## config.mk

```make
export PLATFORM = ihp-sg13g2
export DESIGN_NAME = iob_cache_bus_initiator
export DESIGN_NICKNAME = d
export VERILOG_FILES = /design/src/rtl/iob_cache_bus_initiator.sv
export SDC_FILE = /design/constraint.sdc
export NUM_CORES = 1
export LEC_CHECK = 0
export BUFFER_PORTS_ARGS = -buffer_cell sg13g2_buf_4
export CAP_MARGIN = 25
export CORE_MARGIN = 24
export CORE_UTILIZATION = 44
export DETAILED_ROUTE_END_ITERATION = 8
export GPL_TIMING_DRIVEN = 0
export PLACE_DENSITY = 0.78
export RECOVER_POWER = 50
export SYNTH_ARGS = -nofsm -noshare
export SYNTH_HDL_FRONTEND = slang
export SYNTH_SLANG_ARGS = --single-unit
```

## constraint.sdc

```tcl
create_clock -name clk_i -period 1 [get_ports clk_i]
set_input_delay 0.15 -clock clk_i [delete_from_list [all_inputs] [get_ports clk_i]]
set_output_delay 0.15 -clock clk_i [all_outputs]
set_load 0.02 [all_outputs]
```

## src/rtl/iob_cache_bus_initiator.sv

```systemverilog
// IOb bus initiator for the cache: one outstanding transaction,
// registered request fields, read-response timeout and sticky error flag.
module iob_cache_bus_initiator #(
    parameter int ADDR_W    = 32,
    parameter int DATA_W    = 32,
    parameter int TIMEOUT_W = 8
) (
    input  logic                clk_i,
    input  logic                arst_n_i,
    input  logic                cke_i,
    input  logic                cmd_valid_i,
    output logic                cmd_ready_o,
    input  logic [ADDR_W-1:0]   cmd_addr_i,
    input  logic [DATA_W-1:0]   cmd_wdata_i,
    input  logic [DATA_W/8-1:0] cmd_wstrb_i,
    input  logic [3:0]          cmd_acache_i,
    output logic                iob_avalid_o,
    output logic [ADDR_W-1:0]   iob_addr_o,
    output logic [DATA_W-1:0]   iob_wdata_o,
    output logic [DATA_W/8-1:0] iob_wstrb_o,
    output logic [3:0]          iob_acache_o,
    input  logic                iob_ready_i,
    input  logic                iob_rvalid_i,
    input  logic [DATA_W-1:0]   iob_rdata_i,
    output logic                rsp_valid_o,
    output logic [DATA_W-1:0]   rsp_rdata_o,
    output logic                rsp_err_o,
    input  logic                rsp_ready_i,
    output logic                err_o
);

    localparam int STRB_W = DATA_W / 8;

    localparam logic [1:0] IDLE  = 2'd0;
    localparam logic [1:0] REQ   = 2'd1;
    localparam logic [1:0] RWAIT = 2'd2;
    localparam logic [1:0] RSP   = 2'd3;

    localparam logic [TIMEOUT_W-1:0] CNT_ALL = '1;

    logic [1:0]           state_q,  state_d;
    logic [TIMEOUT_W-1:0] cnt_q,    cnt_d;
    logic [ADDR_W-1:0]    addr_q,   addr_d;
    logic [DATA_W-1:0]    wdata_q,  wdata_d;
    logic [STRB_W-1:0]    wstrb_q,  wstrb_d;
    logic [3:0]           acache_q, acache_d;
    logic [DATA_W-1:0]    rdata_q,  rdata_d;
    logic                 rerr_q,   rerr_d;
    logic                 err_q,    err_d;
    logic [TIMEOUT_W-1:0] cnt_inc;

    assign cnt_inc = cnt_q + TIMEOUT_W'(1);

    // Next-state and datapath: the timeout fires on the wait cycle in
    // which the counter reaches all ones, unless rvalid arrives then.
    always_comb begin
        state_d  = state_q;
        cnt_d    = cnt_q;
        addr_d   = addr_q;
        wdata_d  = wdata_q;
        wstrb_d  = wstrb_q;
        acache_d = acache_q;
        rdata_d  = rdata_q;
        rerr_d   = rerr_q;
        err_d    = err_q;
        unique case (state_q)
            IDLE: begin
                if (iob_rvalid_i) err_d = 1'b1;
                if (cmd_valid_i) begin
                    addr_d   = cmd_addr_i;
                    wdata_d  = cmd_wdata_i;
                    wstrb_d  = cmd_wstrb_i;
                    acache_d = cmd_acache_i;
                    state_d  = REQ;
                end
            end
            REQ: begin
                if (iob_rvalid_i) err_d = 1'b1;
                if (iob_ready_i) begin
                    cnt_d   = '0;
                    state_d = (|wstrb_q) ? IDLE : RWAIT;
                end
            end
            RWAIT: begin
                if (iob_rvalid_i) begin
                    rdata_d = iob_rdata_i;
                    rerr_d  = 1'b0;
                    state_d = RSP;
                end else begin
                    cnt_d = cnt_inc;
                    if (cnt_inc == CNT_ALL) begin
                        rdata_d = '0;
                        rerr_d  = 1'b1;
                        err_d   = 1'b1;
                        state_d = RSP;
                    end
                end
            end
            RSP: begin
                if (rsp_ready_i) state_d = IDLE;
            end
            default: state_d = IDLE;
        endcase
    end

    // State registers, frozen while the clock enable is low.
    always_ff @(posedge clk_i or negedge arst_n_i) begin
        if (!arst_n_i) begin
            state_q  <= IDLE;
            cnt_q    <= '0;
            addr_q   <= '0;
            wdata_q  <= '0;
            wstrb_q  <= '0;
            acache_q <= '0;
            rdata_q  <= '0;
            rerr_q   <= 1'b0;
            err_q    <= 1'b0;
        end else if (cke_i) begin
            state_q  <= state_d;
            cnt_q    <= cnt_d;
            addr_q   <= addr_d;
            wdata_q  <= wdata_d;
            wstrb_q  <= wstrb_d;
            acache_q <= acache_d;
            rdata_q  <= rdata_d;
            rerr_q   <= rerr_d;
            err_q    <= err_d;
        end
    end

    assign cmd_ready_o  = (state_q == IDLE);
    assign iob_avalid_o = (state_q == REQ);
    assign rsp_valid_o  = (state_q == RSP);
    assign iob_addr_o   = addr_q;
    assign iob_wdata_o  = wdata_q;
    assign iob_wstrb_o  = wstrb_q;
    assign iob_acache_o = acache_q;
    assign rsp_rdata_o  = rdata_q;
    assign rsp_err_o    = rerr_q;
    assign err_o        = err_q;

endmodule

```

==> run metrics <==
outcome=finished with violations; failing checks=fanout limit, setup timing; drt pass-1 iters=4; synthesis-stage register bit count=116; DRC=0; Via-to-Cell Ratio=5.75; synth top area cells=dfrbpq_1, mux2_1, a21o_1; Synth top area share=65.1%; gr ovfl total=0; Initial DRC Count=276; CTS tree=done; final hold violation count=0; Skew-Pair Late Insertion Delay=360 ps; syn_area_per_cell=25.9 um^2; Crit. End Element=flip-flop; I/O pins=220; area of the multi-input gates=2670 um^2; min Tclk post-route=1160 ps; crit path DAT=1400 ps; global-route wire length before repair=39500 um; GRT Total Usage=10.1%; Final Non-Filler Cells=777; RSZ-0062 raised after global routing=true; clock transition at the registers of the reported paths=20 ps; HPWL after detailed placement=17900 um; DIE HEIGHT=189 um; crit path max fanout=8; pwr/cell area=1510 nW/um^2; Total Die Area=35600 um^2; Largest delay share family, worst path=simple AND/OR/NAND/NOR gates; tap cells=0; WL Metal2=16400 um; reg2reg path depth=7; Achievable Freq=863 MHz; Clock H-tree levels=5; Crit Path Class=flip-flop to flip-flop; routed len/inst=38.0 um; Metal3 wire len=12000 um; Post-Syn Instances=337; biggest area consumer among synthesized cells=dfrbpq_1; library cells used by synthesis=24; Clock Path Buffers=3; Slew @ Worst Pin=286 ps; CP max stage cell=dfrbpq_2; Worst Path Buf+Inv=3; most frequent cells in the layout=buf_4, dfrbpq_1, dlygate4sd3_1, mux2_1, buf_8; sequential fraction of the synthesis area=65.1%; RePlAce Congestion=0.606; WL Metal4=1140 um; max-fanout violation count=1; Final ANT Viol Nets=0; hold depth=3; yosys warns=1; Placed Cells=591; largest net degree at the start of global routing=17; core area=19100 um^2; Area growth syn-to-layout=88.6%; Net Count, Synth=448; fin worst setup slack=-159 ps; Cell Rows=36; port buffer count=219; # setup viols final=104; initial antenna violation count=0; max_cap viols=0; worst path cell trace=nand4_1 -> nor4_2 -> o21ai_1 -> buf_4 -> buf_8 -> buf_16 -> a21o_1; CTS sink count=116; max_slew headroom=88.6%; Mapped Area=8720 um^2; Final Cycle Share=116%; Total Wirelength=29500 um; Die Wd=189 um; # nets final=878; Hold Crit Class=input port to flip-flop; fraction of final layout cells with drive strength greater than 1=43.0%; Setup WS pre-CTS=-751 ps; Clock Skew=11.0 ps; Antenna diodes=0; Num CTS Buffers=49; CP required=1240 ps; sequential cell area=5690 um^2; highest routed layer=Metal5; Worst IR Drop VDD=21.5 mV; vias post-DR=4471; Final Slew Violations=0; Pleak=0.415 uW; CP Depth=7; vias in the first global route=4676; fill cell count=500; Root Buffer=buf_8; Initial Util=45.6%; Setup crit start kind=flip-flop; commonest non-fill, non-tap cell in the layout=buf_4; Hold WS=19.6 ps; slowest stage delay, CP=180 ps
[cells in the mapped netlist]
cell / n
xor2_1: 3
o21ai_1: 12
nor2_1: 3
a21oi_1: 3
inv_1: 5
and2_1: 39
dfrbpq_1: 116
or3_1: 1
buf_4: 2
nor4_2: 1
or2_1: 1
and3_1: 2
nor2b_2: 3
a22oi_1: 3
nor3_1: 1
a21o_1: 32
nor2b_1: 4
and4_1: 1
buf_8: 15
mux2_1: 72
nand3_1: 3
nand3b_1: 1
nand2_1: 8
nand4_1: 6
[cells by family (layout without fill, tap and decap cells)]
kind of cell	after synthesis	in the layout	share of synthesized area (%)
XOR/XNOR	3	3	0.499
multiplexers	72	72	15.0
AO/OA/AOI/OAI	50	50	6.59
buffers and inverters	22	462	4.70
flip-flops	116	116	65.1
AND/OR/NAND/NOR	74	74	8.09
[metrics by stage]
step | TNS [ps] | area (um^2) | power, uW | util (%)
6_report | -7880 | 16500 | 24800 | 86.0
5_1_grt | -14170 | 16500 | 25700 | 86.0
4_1_cts | -2620 | 16000 | 24100 | 83.6
3_5_place_dp | -55130 | 12200 | 16600 | 63.5
3_3_place_gp | -21880 | 11900 | 16400 | 62.2
2_1_floorplan | 0 | 8720 | 12900 | -
[where the power goes]
part	internal [uW]	total, uW	switching [uW]
registers	9300	10300	969
clock network	4770	6750	1980
logic	4560	7800	3240
[area by class of cell]
| cell class | instances | share of cell area (%) |
|---|---|---|
| Buffer | 16 | 3.30 |
| Clock buffer | 49 | 9.14 |
| Clock inverter | 12 | 0.397 |
| Inverter | 5 | 0.209 |
| Multi-Input combinational cell | 199 | 16.2 |
| Sequential cell | 116 | 34.6 |
| Timing Repair Buffer | 380 | 36.1 |
[registers in the layout (all words and copies together) (netlist names)]
register,flops
err_o,1
cnt_q,8
iob_wdata_o,32
state_q,2
iob_wstrb_o,4
iob_addr_o,32
iob_acache_o,4
rsp_rdata_o,32
rsp_err_o,1
[per-layer routing]
metal   vias up  global-route usage (%)
Metal5        -                  0.0293
Metal4        2                  0.0866
Metal3      144                    15.4
Metal2     2174                    26.2
Metal1     2151                       -
[final timing paths]
kind | slack, ps | end | start
max in group asynchronous | 120 | rsp_rdata_o[27]$_DFFE_PN0P_ | arst_n_i
min reg2reg | 310 | rsp_rdata_o[31]$_DFFE_PN0P_ | rsp_rdata_o[31]$_DFFE_PN0P_
max reg2reg | -160 | rsp_rdata_o[1]$_DFFE_PN0P_ | cnt_q[2]$_DFFE_PN0P_
min | 20 | rsp_rdata_o[7]$_DFFE_PN0P_ | iob_rdata_i[7]
min in group asynchronous | 220 | iob_addr_o[8]$_DFFE_PN0P_ | arst_n_i
max | -160 | rsp_rdata_o[1]$_DFFE_PN0P_ | cnt_q[2]$_DFFE_PN0P_
[worst register-to-register path, stage delays in order (launching register included)]
cell	delay (ps)
dfrbpq_2	180
nand4_1	150
nor4_2	180
o21ai_1	120
buf_4	120
buf_8	90
buf_16	80
a21o_1	110
[timing repair]
item | in CTS | in global routing
endpoints found under the setup margin | 108 | 102
gates resized for setup | 78 | 32
setup buffers | 26 | 16
hold buffers | 87 | 1
pin swaps | 36 | 15
endpoints found under the hold margin | 87 | 1
Power figures use the tool's default switching activity.
